[config.mk]
export PLATFORM = ihp-sg13g2
export DESIGN_NAME = multicycle_controller_flat
export DESIGN_NICKNAME = d
export VERILOG_FILES = /design/src/rtl/multicycle_controller_if.sv /design/src/rtl/multicycle_controller.sv /design/src/flat_wrapper.sv
export SDC_FILE = /design/constraint.sdc
export NUM_CORES = 1
export LEC_CHECK = 0
export BUFFER_PORTS_ARGS = -buffer_cell sg13g2_buf_4
export CAP_MARGIN = 20
export CORE_AREA = 25 25 88 91
export DETAILED_ROUTE_END_ITERATION = 7
export DIE_AREA = 0 0 113 116
export GPL_TIMING_DRIVEN = 0
export HOLD_SLACK_MARGIN = 0.08
export PLACE_DENSITY = 0.78
export SYNTH_ARGS = -nofsm -noshare
export SYNTH_HDL_FRONTEND = slang
export SYNTH_SLANG_ARGS = --single-unit
[constraint.sdc]
create_clock -name clk -period 1.9 [get_ports clk]
set_clock_uncertainty 0.1 [all_clocks]
set_input_delay 0 -clock clk [delete_from_list [all_inputs] [get_ports clk]]
set_output_delay 0 -clock clk [all_outputs]
set_load 0.03 [all_outputs]
[src/rtl/multicycle_controller_if.sv]
// Control bundle between the multicycle controller and its datapath.
// The controller owns the master side; the datapath owns the slave side.
interface multicycle_controller_if #(
  parameter int ALUCTR_W = 4,
  parameter int NPCOP_W  = 4
);
  logic [5:0]          op;
  logic [5:0]          func;
  logic                zero;
  logic                i_ready;
  logic                d_ready;
  logic                PCWr;
  logic                IRWr;
  logic                RegDst;
  logic                LinkWr;
  logic                ALUSrc;
  logic                MemtoReg;
  logic                RegWr;
  logic                MemRd;
  logic                MemWr;
  logic                ExtOp;
  logic                if_branch;
  logic [ALUCTR_W-1:0] ALUctr;
  logic [NPCOP_W-1:0]  NPCop;
  logic                illegal_instr;
  logic                bus_error;
  logic [2:0]          state;

  modport master (
    input  op, func, zero, i_ready, d_ready,
    output PCWr, IRWr, RegDst, LinkWr, ALUSrc,
    output MemtoReg, RegWr, MemRd, MemWr, ExtOp,
    output if_branch, ALUctr, NPCop,
    output illegal_instr, bus_error, state
  );

  modport slave (
    output op, func, zero, i_ready, d_ready,
    input  PCWr, IRWr, RegDst, LinkWr, ALUSrc,
    input  MemtoReg, RegWr, MemRd, MemWr, ExtOp,
    input  if_branch, ALUctr, NPCop,
    input  illegal_instr, bus_error, state
  );
endinterface

[src/rtl/multicycle_controller.sv]
// Multi-cycle MIPS control FSM: IF/ID/EX/MEM/WB sequencing with
// memory-ready handshake, optional wait timeout and illegal-op trap.
module multicycle_controller #(
  parameter int ALUCTR_W    = 4,
  parameter int NPCOP_W     = 4,
  parameter int MEM_TIMEOUT = 0
) (
  input  logic                    clk,
  input  logic                    rst_n,
  multicycle_controller_if.master bus
);

  typedef enum logic [2:0] {
    S_IF   = 3'd0,
    S_ID   = 3'd1,
    S_EX   = 3'd2,
    S_MEM  = 3'd3,
    S_WB   = 3'd4,
    S_TRAP = 3'd5
  } state_e;

  localparam logic [5:0] OP_R     = 6'b000000;
  localparam logic [5:0] OP_ADDIU = 6'b001001;
  localparam logic [5:0] OP_ADDI  = 6'b001000;
  localparam logic [5:0] OP_ORI   = 6'b001101;
  localparam logic [5:0] OP_LUI   = 6'b001111;
  localparam logic [5:0] OP_LW    = 6'b100011;
  localparam logic [5:0] OP_SW    = 6'b101011;
  localparam logic [5:0] OP_BEQ   = 6'b000100;
  localparam logic [5:0] OP_BNE   = 6'b000101;
  localparam logic [5:0] OP_J     = 6'b000010;
  localparam logic [5:0] OP_JAL   = 6'b000011;

  localparam logic [5:0] F_ADD = 6'b100000;
  localparam logic [5:0] F_SUB = 6'b100010;
  localparam logic [5:0] F_AND = 6'b100100;
  localparam logic [5:0] F_OR  = 6'b100101;
  localparam logic [5:0] F_SLT = 6'b101010;
  localparam logic [5:0] F_XOR = 6'b100110;
  localparam logic [5:0] F_SLL = 6'b000000;
  localparam logic [5:0] F_JR  = 6'b001000;

  localparam logic [3:0] A_AND   = 4'b0000;
  localparam logic [3:0] A_OR    = 4'b0001;
  localparam logic [3:0] A_ADD   = 4'b0010;
  localparam logic [3:0] A_XOR   = 4'b0011;
  localparam logic [3:0] A_ORI   = 4'b0100;
  localparam logic [3:0] A_ADDIU = 4'b0101;
  localparam logic [3:0] A_SUB   = 4'b0110;
  localparam logic [3:0] A_ADDI  = 4'b0111;
  localparam logic [3:0] A_SLL   = 4'b1000;
  localparam logic [3:0] A_SLT   = 4'b1001;
  localparam logic [3:0] A_LUI   = 4'b1111;

  localparam logic [3:0] N_JUMP = 4'b0000;
  localparam logic [3:0] N_JAL  = 4'b0001;
  localparam logic [3:0] N_BEQ  = 4'b0010;
  localparam logic [3:0] N_BNE  = 4'b0011;
  localparam logic [3:0] N_JR   = 4'b1000;
  localparam logic [3:0] N_ADD4 = 4'b1111;

  localparam int CW = 16;

  state_e        state_q, state_d;
  logic [CW-1:0] cnt_q, cnt_d;
  logic          ill_q, ill_d;
  logic          berr_q, berr_d;

  logic [3:0] dec_alu, dec_npc;
  logic       dec_dst, dec_src, dec_m2r, dec_ext, dec_br;
  logic       legal;
  logic       is_j, is_jal, is_jr, is_beq, is_bne, is_lw, is_sw;

  always_comb begin
    dec_alu = A_AND;
    dec_dst = 1'b0;
    dec_src = 1'b0;
    dec_m2r = 1'b0;
    dec_ext = 1'b0;
    dec_br  = 1'b0;
    legal   = 1'b1;
    is_j    = 1'b0;
    is_jal  = 1'b0;
    is_jr   = 1'b0;
    is_beq  = 1'b0;
    is_bne  = 1'b0;
    is_lw   = 1'b0;
    is_sw   = 1'b0;
    unique case (bus.op)
      OP_R: begin
        unique case (bus.func)
          F_ADD:   dec_alu = A_ADD;
          F_SUB:   dec_alu = A_SUB;
          F_AND:   dec_alu = A_AND;
          F_OR:    dec_alu = A_OR;
          F_SLT:   dec_alu = A_SLT;
          F_XOR:   dec_alu = A_XOR;
          F_SLL:   dec_alu = A_SLL;
          F_JR:    is_jr   = 1'b1;
          default: legal   = 1'b0;
        endcase
      end
      OP_ADDIU: begin
        dec_alu = A_ADDIU;
        dec_ext = 1'b1;
        dec_dst = 1'b1;
        dec_src = 1'b1;
      end
      OP_ADDI: begin
        dec_alu = A_ADDI;
        dec_ext = 1'b1;
        dec_dst = 1'b1;
        dec_src = 1'b1;
      end
      OP_ORI: begin
        dec_alu = A_ORI;
        dec_dst = 1'b1;
        dec_src = 1'b1;
      end
      OP_LUI: begin
        dec_alu = A_LUI;
        dec_dst = 1'b1;
        dec_src = 1'b1;
      end
      OP_LW: begin
        dec_alu = A_ADD;
        dec_ext = 1'b1;
        dec_m2r = 1'b1;
        dec_dst = 1'b1;
        dec_src = 1'b1;
        is_lw   = 1'b1;
      end
      OP_SW: begin
        dec_alu = A_ADD;
        dec_ext = 1'b1;
        dec_dst = 1'b1;
        dec_src = 1'b1;
        is_sw   = 1'b1;
      end
      OP_BEQ: begin
        dec_alu = A_SUB;
        dec_ext = 1'b1;
        dec_br  = 1'b1;
        is_beq  = 1'b1;
      end
      OP_BNE: begin
        dec_alu = A_SUB;
        dec_ext = 1'b1;
        dec_br  = 1'b1;
        is_bne  = 1'b1;
      end
      OP_J:    is_j   = 1'b1;
      OP_JAL:  is_jal = 1'b1;
      default: legal  = 1'b0;
    endcase
  end

  always_comb begin
    dec_npc = N_ADD4;
    unique case (1'b1)
      is_j:    dec_npc = N_JUMP;
      is_jal:  dec_npc = N_JAL;
      is_jr:   dec_npc = N_JR;
      is_beq:  dec_npc = bus.zero ? N_BEQ : N_ADD4;
      is_bne:  dec_npc = bus.zero ? N_ADD4 : N_BNE;
      default: dec_npc = N_ADD4;
    endcase
  end

  // Last permitted wait cycle; ready on this cycle still completes.
  logic at_lim;
  assign at_lim = (MEM_TIMEOUT > 0) &&
                  (int'(cnt_q) == MEM_TIMEOUT - 1);

  logic pc_wr, ir_wr, reg_wr, link_wr, mem_rd, mem_wr;

  always_comb begin
    state_d = state_q;
    cnt_d   = cnt_q;
    ill_d   = ill_q;
    berr_d  = berr_q;
    pc_wr   = 1'b0;
    ir_wr   = 1'b0;
    reg_wr  = 1'b0;
    link_wr = 1'b0;
    mem_rd  = 1'b0;
    mem_wr  = 1'b0;
    unique case (state_q)
      S_IF: begin
        if (bus.i_ready) begin
          ir_wr   = 1'b1;
          cnt_d   = '0;
          state_d = S_ID;
        end else if (at_lim) begin
          cnt_d   = '0;
          berr_d  = 1'b1;
          state_d = S_TRAP;
        end else begin
          cnt_d = cnt_q + 1'b1;
        end
      end
      S_ID: begin
        if (!legal) begin
          ill_d   = 1'b1;
          state_d = S_TRAP;
        end else if (is_j || is_jr) begin
          pc_wr   = 1'b1;
          state_d = S_IF;
        end else if (is_jal) begin
          pc_wr   = 1'b1;
          reg_wr  = 1'b1;
          link_wr = 1'b1;
          state_d = S_IF;
        end else begin
          state_d = S_EX;
        end
      end
      S_EX: begin
        if (is_beq || is_bne) begin
          pc_wr   = 1'b1;
          state_d = S_IF;
        end else if (is_lw || is_sw) begin
          state_d = S_MEM;
        end else begin
          state_d = S_WB;
        end
      end
      S_MEM: begin
        mem_rd = is_lw;
        mem_wr = is_sw;
        if (bus.d_ready) begin
          cnt_d = '0;
          if (is_sw) begin
            pc_wr   = 1'b1;
            state_d = S_IF;
          end else begin
            state_d = S_WB;
          end
        end else if (at_lim) begin
          cnt_d   = '0;
          berr_d  = 1'b1;
          state_d = S_TRAP;
        end else begin
          cnt_d = cnt_q + 1'b1;
        end
      end
      S_WB: begin
        reg_wr  = 1'b1;
        pc_wr   = 1'b1;
        state_d = S_IF;
      end
      S_TRAP:  state_d = S_TRAP;
      default: state_d = S_IF;
    endcase
  end

  always_ff @(posedge clk or negedge rst_n) begin
    if (!rst_n) begin
      state_q <= S_IF;
      cnt_q   <= '0;
      ill_q   <= 1'b0;
      berr_q  <= 1'b0;
    end else begin
      state_q <= state_d;
      cnt_q   <= cnt_d;
      ill_q   <= ill_d;
      berr_q  <= berr_d;
    end
  end

  logic dec_on;
  assign dec_on = (state_q != S_IF);

  // Strobes are masked by rst_n so nothing fires while reset is held.
  assign bus.PCWr   = pc_wr & rst_n;
  assign bus.IRWr   = ir_wr & rst_n;
  assign bus.RegWr  = reg_wr & rst_n;
  assign bus.LinkWr = link_wr & rst_n;
  assign bus.MemRd  = mem_rd & rst_n;
  assign bus.MemWr  = mem_wr & rst_n;

  assign bus.RegDst    = dec_on & dec_dst;
  assign bus.ALUSrc    = dec_on & dec_src;
  assign bus.MemtoReg  = dec_on & dec_m2r;
  assign bus.ExtOp     = dec_on & dec_ext;
  assign bus.if_branch = dec_on & dec_br;
  assign bus.ALUctr    = dec_on ? ALUCTR_W'(dec_alu) : '0;
  assign bus.NPCop     = dec_on ? NPCOP_W'(dec_npc)
                                : NPCOP_W'(N_ADD4);

  assign bus.illegal_instr = ill_q;
  assign bus.bus_error     = berr_q;
  assign bus.state         = state_q;

endmodule

[src/flat_wrapper.sv]
// flat-port wrapper written by rule: the top's interface ports become plain ports
module multicycle_controller_flat 
#(
  parameter int ALUCTR_W    = 4,
  parameter int NPCOP_W     = 4,
  parameter int MEM_TIMEOUT = 0
)
  (clk, rst_n, bus_op, bus_func, bus_zero, bus_i_ready, bus_d_ready, bus_PCWr, bus_IRWr, bus_RegDst, bus_LinkWr, bus_ALUSrc, bus_MemtoReg, bus_RegWr, bus_MemRd, bus_MemWr, bus_ExtOp, bus_if_branch, bus_ALUctr, bus_NPCop, bus_illegal_instr, bus_bus_error, bus_state);
  multicycle_controller_if #(.ALUCTR_W(ALUCTR_W), .NPCOP_W(NPCOP_W)) bus_i ();
  input  logic clk;
  input  logic rst_n;
  input wire logic [$bits(bus_i.op)-1:0] bus_op;
  input wire logic [$bits(bus_i.func)-1:0] bus_func;
  input wire logic [$bits(bus_i.zero)-1:0] bus_zero;
  input wire logic [$bits(bus_i.i_ready)-1:0] bus_i_ready;
  input wire logic [$bits(bus_i.d_ready)-1:0] bus_d_ready;
  output wire logic [$bits(bus_i.PCWr)-1:0] bus_PCWr;
  output wire logic [$bits(bus_i.IRWr)-1:0] bus_IRWr;
  output wire logic [$bits(bus_i.RegDst)-1:0] bus_RegDst;
  output wire logic [$bits(bus_i.LinkWr)-1:0] bus_LinkWr;
  output wire logic [$bits(bus_i.ALUSrc)-1:0] bus_ALUSrc;
  output wire logic [$bits(bus_i.MemtoReg)-1:0] bus_MemtoReg;
  output wire logic [$bits(bus_i.RegWr)-1:0] bus_RegWr;
  output wire logic [$bits(bus_i.MemRd)-1:0] bus_MemRd;
  output wire logic [$bits(bus_i.MemWr)-1:0] bus_MemWr;
  output wire logic [$bits(bus_i.ExtOp)-1:0] bus_ExtOp;
  output wire logic [$bits(bus_i.if_branch)-1:0] bus_if_branch;
  output wire logic [$bits(bus_i.ALUctr)-1:0] bus_ALUctr;
  output wire logic [$bits(bus_i.NPCop)-1:0] bus_NPCop;
  output wire logic [$bits(bus_i.illegal_instr)-1:0] bus_illegal_instr;
  output wire logic [$bits(bus_i.bus_error)-1:0] bus_bus_error;
  output wire logic [$bits(bus_i.state)-1:0] bus_state;
  assign bus_i.op = bus_op;
  assign bus_i.func = bus_func;
  assign bus_i.zero = bus_zero;
  assign bus_i.i_ready = bus_i_ready;
  assign bus_i.d_ready = bus_d_ready;
  assign bus_PCWr = bus_i.PCWr;
  assign bus_IRWr = bus_i.IRWr;
  assign bus_RegDst = bus_i.RegDst;
  assign bus_LinkWr = bus_i.LinkWr;
  assign bus_ALUSrc = bus_i.ALUSrc;
  assign bus_MemtoReg = bus_i.MemtoReg;
  assign bus_RegWr = bus_i.RegWr;
  assign bus_MemRd = bus_i.MemRd;
  assign bus_MemWr = bus_i.MemWr;
  assign bus_ExtOp = bus_i.ExtOp;
  assign bus_if_branch = bus_i.if_branch;
  assign bus_ALUctr = bus_i.ALUctr;
  assign bus_NPCop = bus_i.NPCop;
  assign bus_illegal_instr = bus_i.illegal_instr;
  assign bus_bus_error = bus_i.bus_error;
  assign bus_state = bus_i.state;
  multicycle_controller #(.ALUCTR_W(ALUCTR_W), .NPCOP_W(NPCOP_W), .MEM_TIMEOUT(MEM_TIMEOUT)) u_core (.clk(clk), .rst_n(rst_n), .bus(bus_i));
endmodule
==> results.toml, run 1 <==
[placement]
place.gp.congestion = 0.538
place_area_mm2 = 0.00221
pre_cts_slack_ns = 0.634
dp_hpwl_mm = 4.12
port_buffers = 38
place_inst = 192

[synth]
yosys_warnings = 1
ys.flop_type = "dfrbpq_1"
netlist_area_mm2 = 0.00160
synth_top_area_cell = "dfrbpq_1"
yosys-top-cells-area = "dfrbpq_1 (12%), a21oi_1 (9.6%), nor2_1 (8.2%)"
ys_ff_latch = 4
synth_top_area_share_pct = 12.2
synth_area_per_cell_um2 = 11.0
synth_cell_types = 33
synth_cells = 146
synth-seq-area-share_pct = 12.2
synth_nets = 163

[drt]
drt-pass1-iter-count = 4
wl_per_cell_um = 25.0
wl_mm = 4.92
vias_per_cell = 6.14
via_count = 1209
drc = 0
wl_metal3_mm = 2.02
drt-initial-drc-count = 84
wl_metal2_mm = 2.74
final_antenna_net_count = 0
route.metal4.wl_um = 159

[sta]
final_hold_viol_count = 0
drv_fanout = 0
period_needed_ns = 1.47
rsz0062_at_grt = "false"
fmax_mhz = 681
holdWs_ns = 0.142
slew_violations = 0
setup_violations = 0
worst_slew_pin_slew_ns = 0.537
period_share_pct = 77.3
worst_slack_ns = 0.432
tns_ns = 0
relSlewSlack_pct = 78.6

[die]
initial_core_util_pct = 40.0
fp-row-count = 17
num_io_pins = 41
fp.dieH_um = 116
n_tap_cell = 0
dieArea_mm2 = 0.0131
die_x_um = 113
coreArea_mm2 = 0.00401

[min_path]
hold_class = "in -> reg"
hp-start = "bus_func[4]"
hold_path_end = "u_core.bus.state[0]"
whs_path_depth = 5

[flow_run]
max_cap_violations = 0

[layout]
fin_cells = 197
drive_above_1_share_pct = 28.4
utilization_pct = 56.7
nets = 216
antenna_cells = 0
syn_to_final_growth_pct = 41.8
design_area_mm2 = 0.00227
final_common_cell = "buf_4"
layout_common_cells = "buf_4 (38), nor2_1 (18), a21oi_1 (17)"

[power_and_ir_drop]
ir_drop_mv = 2.35
leakagePower_nw = 126
power.density_mw_per_mm2 = 325
fin_total_pwr_mw = 0.739

[setup_path]
max_stage_delay_ns = 0.46
cp.required_ns = 1.80
critPathLaunch = "u_core.bus.state[2]"
end_kind = "output port"
rr_endpoint = "u_core.bus.state[2]"
crit_chain = "buf_2 -> buf_1 -> nor3_1 -> and3_1 -> buf_4"
timing.rr.start = "u_core.bus.state[1]"
reg2reg_slack_ns = 0.64
reg2regPathDepth = 7
cp-start-kind = "flip-flop"
cp_max_fo = 8
cpMaxStageDelayCell = "nor3_1"
arrival_ns = 1.37
path_class = "reg -> out"

[cts]
clockBufferDepth = 2
clock_latency_ns = 0.14
cts_tree = "built"
clkSinkCount = 4
numCtsBuffers = 3
cts_root_buffer = "buf_2"
htree_levels = 1
post_cts_resized = 0
clk_pin_slew_worst_paths_ns = 0.03

[global_route]
grt_pass1_vias = 1172
grt-ovfl-total = 0
grt_antenna_before_repair = 0
grt_max_degree = 9
grt_pass1_wl_mm = 7.70
grt_usage_pct = 5.13

[status]
status = "finished clean"
-- final cells by class --
type	count	area (um2)
Fill cell	232	1740
Clock buffer	3	27.2
Multi-Input combinational cell	125	1230
Inverter	7	38.1
Buffer	9	129
Timing Repair Buffer	48	642
Sequential cell	4	196
Tie cell	1	7.26
-- synthesized netlist by cell type (all sizes together), types with 2 or more instances --
| library cell | count |
|---|---|
| nand2 | 7 |
| nor3 | 9 |
| buf | 9 |
| nor2 | 18 |
| o21ai | 11 |
| a221oi | 3 |
| inv | 7 |
| dfrbpq | 4 |
| a21o | 5 |
| nand3 | 9 |
| a21oi | 17 |
| and2 | 3 |
| a22oi | 4 |
| and3 | 4 |
| nand4 | 3 |
| or3 | 2 |
| nor4 | 2 |
| nor2b | 9 |
| nand2b | 14 |
-- logic make-up after synthesis --
| kind of cell | after synthesis | share of synthesized area [%] |
|---|---|---|
| AO/OA/AOI/OAI | 40 | 25.2 |
| AND/OR/NAND/NOR | 83 | 49.8 |
| flip-flops | 4 | 12.2 |
| XOR/XNOR | 2 | 1.81 |
| buffers and inverters | 16 | 10.4 |
| other | 1 | 0.453 |
-- where the power goes --
group          total [mW]  switching (mW)  internal, mW
registers           0.171          0.0141         0.157
clock network      0.0522          0.0213        0.0308
logic               0.515           0.303         0.212
total               0.739           0.338         0.400
-- critical path: cells and delay by family, from the launching register on --
family                 cells  cell delay, ns
buffers and inverters      3            0.34
flip-flops                 1            0.19
AND/OR/NAND/NOR            2            0.69
-- sequential cells by signal, summed over array words and instances, names as in the netlist --
signal	flops
u_core.bus.state	3
u_core.bus.illegal_instr	1
-- layer usage --
metal	GRT usage, %	up-vias	part of all wire, %
Metal5	0	-	0
Metal4	0	0	3.2
Metal3	7.31	45	41
Metal2	13.9	548	56
Metal1	-	616	-
-- what timing repair did --
action | CTS | global route
hold endpoints to repair | 2 | 0
setup buffers | 0 | 0
hold buffers | 2 | 0
-- worst max-delay path by stage --
stage / end / slack (ns) / cells after the start
final: bus_IRWr / 0.43 / 5
after global routing: bus_IRWr / 0.33 / 5
after CTS: bus_IRWr / 0.48 / 5
after detailed placement: bus_IRWr / 0.63 / 5
after global placement: bus_IRWr / 0.74 / 4
after floorplan: bus_RegDst / 0.73 / 5
Power figures use the tool's default switching activity.
==> run 2: changes to the inputs <==
clock period = 1.5 ns   (was 1.9 ns; I/O delays follow)
==> results.toml, run 2 (synthesis gave the netlist of run 1 again) <==
[cts]
cts_tree = "built"
clockBufferDepth = 2
cts_setup_buffers = 0
cts_root_buffer = "buf_2"
clk_pin_slew_worst_paths_ns = 0.03
clkSinkCount = 4
htree_levels = 1
clock_latency_ns = 0.13
numCtsBuffers = 3

[sta]
period_share_pct = 92.1
slew_violations = 0
worst_slew_pin_slew_ns = 0.302
worst_slack_ns = 0.118
fmax_mhz = 724
rsz0062_at_grt = "false"
relSlewSlack_pct = 87.9
tns_ns = 0
holdWs_ns = 0.153
final_hold_viol_count = 0
period_needed_ns = 1.38
drv_fanout = 0
setup_violations = 0

[placement]
pre_cts_slack_ns = 0.234
dp_hpwl_mm = 4.12
port_buffers = 38
place.gp.congestion = 0.538
place_area_mm2 = 0.00221
place_inst = 192

[power_and_ir_drop]
fin_total_pwr_mw = 0.939
leakagePower_nw = 126
ir_drop_mv = 2.96
power.density_mw_per_mm2 = 412

[die]
fp-row-count = 17
coreArea_mm2 = 0.00401
die_x_um = 113
initial_core_util_pct = 40.0
n_tap_cell = 0
num_io_pins = 41
dieArea_mm2 = 0.0131
fp.dieH_um = 116

[global_route]
grt-ovfl-total = 0
grt_antenna_before_repair = 0
grt_pass1_vias = 1172
grt_usage_pct = 5.13
grt_max_degree = 9
grt_pass1_wl_mm = 7.70

[layout]
drive_above_1_share_pct = 28.9
utilization_pct = 56.8
layout_common_cells = "buf_4 (38), nor2_1 (18), a21oi_1 (17)"
nets = 216
antenna_cells = 0
fin_cells = 197
syn_to_final_growth_pct = 42.2
largest_reg_flops = 3
design_area_mm2 = 0.00228
final_common_cell = "buf_4"

[setup_path]
path_class = "reg -> out"
reg2regPathDepth = 7
rr_endpoint = "u_core.bus.state[2]"
cpMaxStageDelayCell = "nor2b_1"
reg2reg_slack_ns = 0.24
critPathMostFrequentCell = "nor2b_1"
cp-start-kind = "flip-flop"
arrival_ns = 1.28
cp.required_ns = 1.40
crit_chain = "buf_2 -> buf_1 -> nor2b_1 -> nand3_1 -> nor3_1 -> a221oi_1 -> nor2b_1 -> buf_4"
timing.rr.start = "u_core.bus.state[1]"
max_stage_delay_ns = 0.19
cp_max_fo = 8
end_kind = "output port"

[drt]
vias_per_cell = 6.13
drc = 0
final_antenna_net_count = 0
drt-initial-drc-count = 94
via_count = 1208
drt-pass1-iter-count = 4
wl_mm = 4.89
wl_per_cell_um = 24.8

[flow_run]
max_cap_violations = 0

[min_path]
hp-start = "bus_func[4]"
hold_class = "in -> reg"
hold_path_end = "u_core.bus.state[0]"
whs_path_depth = 5

[status]
status = "finished clean"
[run 2: cell types whose count changed in the layout (fill, tap and decap cells not counted)]
cell    previous run  this run
nor3_1             7         6
nor3_2             2         3
[run 2: report_power, final]
group | internal, mW | total, mW | switching (mW)
Combinational | 0.271 | 0.657 | 0.386
Clock | 0.0390 | 0.0647 | 0.0256
Sequential | 0.199 | 0.217 | 0.0180
[run 2: worst max-delay path: cells and delay by family, from the launching register on]
kind	cells	cell delay, ns
AND/OR/NAND/NOR	4	0.51
buffers and inverters	3	0.37
flip-flops	1	0.18
AO/OA/AOI/OAI	1	0.08
[run 2: area by class of cell]
cell class	instances	area (um2)
fillers	233	1730
plain buffers	9	129
flip-flops and latches	4	196
inverters	7	38.1
clock buffers	3	27.2
repair buffers	48	642
multi-input cells	125	1240
tie cells	1	7.26
[run 2: worst max-delay path by stage]
| stage | start | end | cells past startpoint |
|---|---|---|---|
| floorplan | u_core.bus.state[1] | bus_RegDst | 5 |
| global route | u_core.bus.state[0] | bus_PCWr | 8 |
| detailed placement | u_core.bus.state[1] | bus_IRWr | 5 |
| global placement | u_core.bus.state[2] | bus_IRWr | 4 |
| CTS | u_core.bus.state[1] | bus_IRWr | 5 |
| finish | u_core.bus.state[0] | bus_PCWr | 8 |
[run 2: repair_timing]
item                                    4_1_cts  5_1_grt
endpoints found under the hold margin         2        0
gates resized for setup                       0        1
hold buffers                                  2        0
endpoints found under the setup margin        0        5
[run 2: layer usage]
metal | up-vias | part of all wire [%] | wire, um | global-route usage [%]
Metal5 | - | 0 | 0 | 0
Metal3 | 50 | 41 | 2010 | 7.31
Metal1 | 616 | - | - | -
Metal2 | 542 | 54 | 2660 | 13.9
Metal4 | 0 | 4.5 | 218 | 0
==> run 3: changes to the inputs <==
CORE_AREA = 22 22 85 88   (was 25 25 88 91)
DIE_AREA = 0 0 107 110   (was 0 0 113 116)
GPL_TIMING_DRIVEN = default   (was 0)
==> results.toml, run 3 (synthesis gave the netlist of run 1 again) <==
[status]
status = "finished clean"

[power_and_ir_drop]
ir_drop_mv = 1.36
seq_power_share_pct = 27.7
power_switching_mw = 0.406
p_int_mw = 0.482
leakagePower_nw = 127
swShare_pct = 45.7
power.density_mw_per_mm2 = 414
clock_power_share_pct = 7.1
comb_power_share_pct = 65.2

[setup_path]
path_class = "reg -> out"
critPathLaunch = "u_core.bus.state[2]"
cp-start-kind = "flip-flop"
end_kind = "output port"
cp_max_fo = 7
timing.rr.start = "u_core.bus.state[1]"
arrival_ns = 1.16
cp.required_ns = 1.40

[sta]
final_hold_viol_count = 0
rsz0062_at_grt = "false"
tns_ns = 0
period_share_pct = 83.9
fmax_mhz = 795
period_needed_ns = 1.26
setup_violations = 0
relSlewSlack_pct = 90.1
holdWs_ns = 0.120
slew_violations = 0
drv_fanout = 0
worst_slew_pin_slew_ns = 0.248
worst_slack_ns = 0.242

[cts]
cts_tree = "built"
post_cts_resized = 0
clk_pin_slew_worst_paths_ns = 0.03
clock_latency_ns = 0.13
clkSinkCount = 4
numCtsBuffers = 3
htree_levels = 1
clockBufferDepth = 2
cts_root_buffer = "buf_2"

[die]
num_io_pins = 41
fp-row-count = 17
n_tap_cell = 0
dieArea_mm2 = 0.0118
initial_core_util_pct = 39.6
die_x_um = 107
coreArea_mm2 = 0.00404
fp.dieH_um = 110

[drt]
vias_per_cell = 6.13
drt-pass1-iter-count = 4
wl_per_cell_um = 23.8
wl_mm = 4.50
via_count = 1158
final_antenna_net_count = 0
drc = 0
drt-initial-drc-count = 58

[layout]
largest_reg_flops = 3
drive_above_1_share_pct = 26.5
layout_common_cells = "buf_4 (39), nor2_1 (18), a21oi_1 (17)"
syn_to_final_growth_pct = 34.1
antenna_cells = 0
nets = 208
final_common_cell = "buf_4"

[flow_run]
max_cap_violations = 0

[global_route]
grt_pass1_vias = 1148
grt_usage_pct = 5.32
grt_antenna_before_repair = 0
grt_pass1_wl_mm = 7.11
grt-ovfl-total = 0
grt_max_degree = 9

[placement]
pre_cts_slack_ns = 0.333
port_buffers = 39
dp_hpwl_mm = 3.84
place.gp.congestion = 0.507

[min_path]
hold_class = "in -> out"
hp-start = "rst_n"
-- run 3: cell types whose count changed in the layout (fill, tap and decap cells not counted), sizes merged --
cell	before	now
buf	58	51
dlygate4sd3	2	1
-- run 3: power groups by stage --
| stage | logic (mW) | registers, mW | clock network (mW) |
|---|---|---|---|
| floorplan | 0.370 | 0.249 | 0 |
| global placement | 0.566 | 0.246 | 0 |
| CTS | 0.578 | 0.245 | 0.0649 |
| finish | 0.579 | 0.246 | 0.0633 |
| global route | 0.633 | 0.251 | 0.0702 |
| detailed placement | 0.574 | 0.246 | 0 |
-- run 3: worst paths after layout --
| check | endpoint | slack, ns | depth (start not counted) |
|---|---|---|---|
| max in group asynchronous | u_core.bus.state[0] | 1.10 | 2 |
| hold reg to reg | u_core.bus.illegal_instr | 0.19 | 1 |
| setup reg to reg | u_core.bus.state[0] | 0.30 | 6 |
| hold / removal | bus_IRWr | 0.12 | 3 |
| min in group asynchronous | u_core.bus.state[2] | 0.17 | 2 |
| setup / recovery | bus_PCWr | 0.24 | 7 |
-- run 3: per-stage QoR --
step / cell area, um2 / total power [mW] / std cells / utilization (%)
after floorplan: 1600 / 0.619 / 146 / -
after global placement: 2100 / 0.812 / 185 / 52.1
after detailed placement: 2100 / 0.820 / 185 / 52.1
after CTS: 2150 / 0.888 / 189 / 53.2
after global routing: 2150 / 0.954 / 189 / 53.2
final: 2150 / 0.888 / 189 / 53.2
-- run 3: repair_timing --
item / CTS / global route
setup endpoints to repair: 0 / 0
endpoints found under the hold margin: 1 / 0
hold buffers: 1 / 0
setup buffers: 0 / 0
-- run 3: critical path, cell delays in order, from the launching register on --
cell and delay (ns):
dfrbpq_1 0.23, buf_1 0.14, nor2b_1 0.13, nand3_1 0.12, nor3_1 0.11, a221oi_1 0.07, nor2b_1 0.09, buf_4 0.13
-- run 3: area by class of cell --
type,instances,area [um2]
Fill cell,270,1890
Multi-Input combinational cell,125,1230
Timing Repair Buffer,49,648
Sequential cell,4,196
Inverter,7,38.1
Clock buffer,3,27.2
Tie cell,1,7.26
-- run 3: routing by layer --
layer	up-vias	track usage [%]	wire (um)
Metal2	521	14.1	2480
Metal5	-	0	0
Metal3	36	7.83	1920
Metal4	0	0	103
Metal1	601	-	-
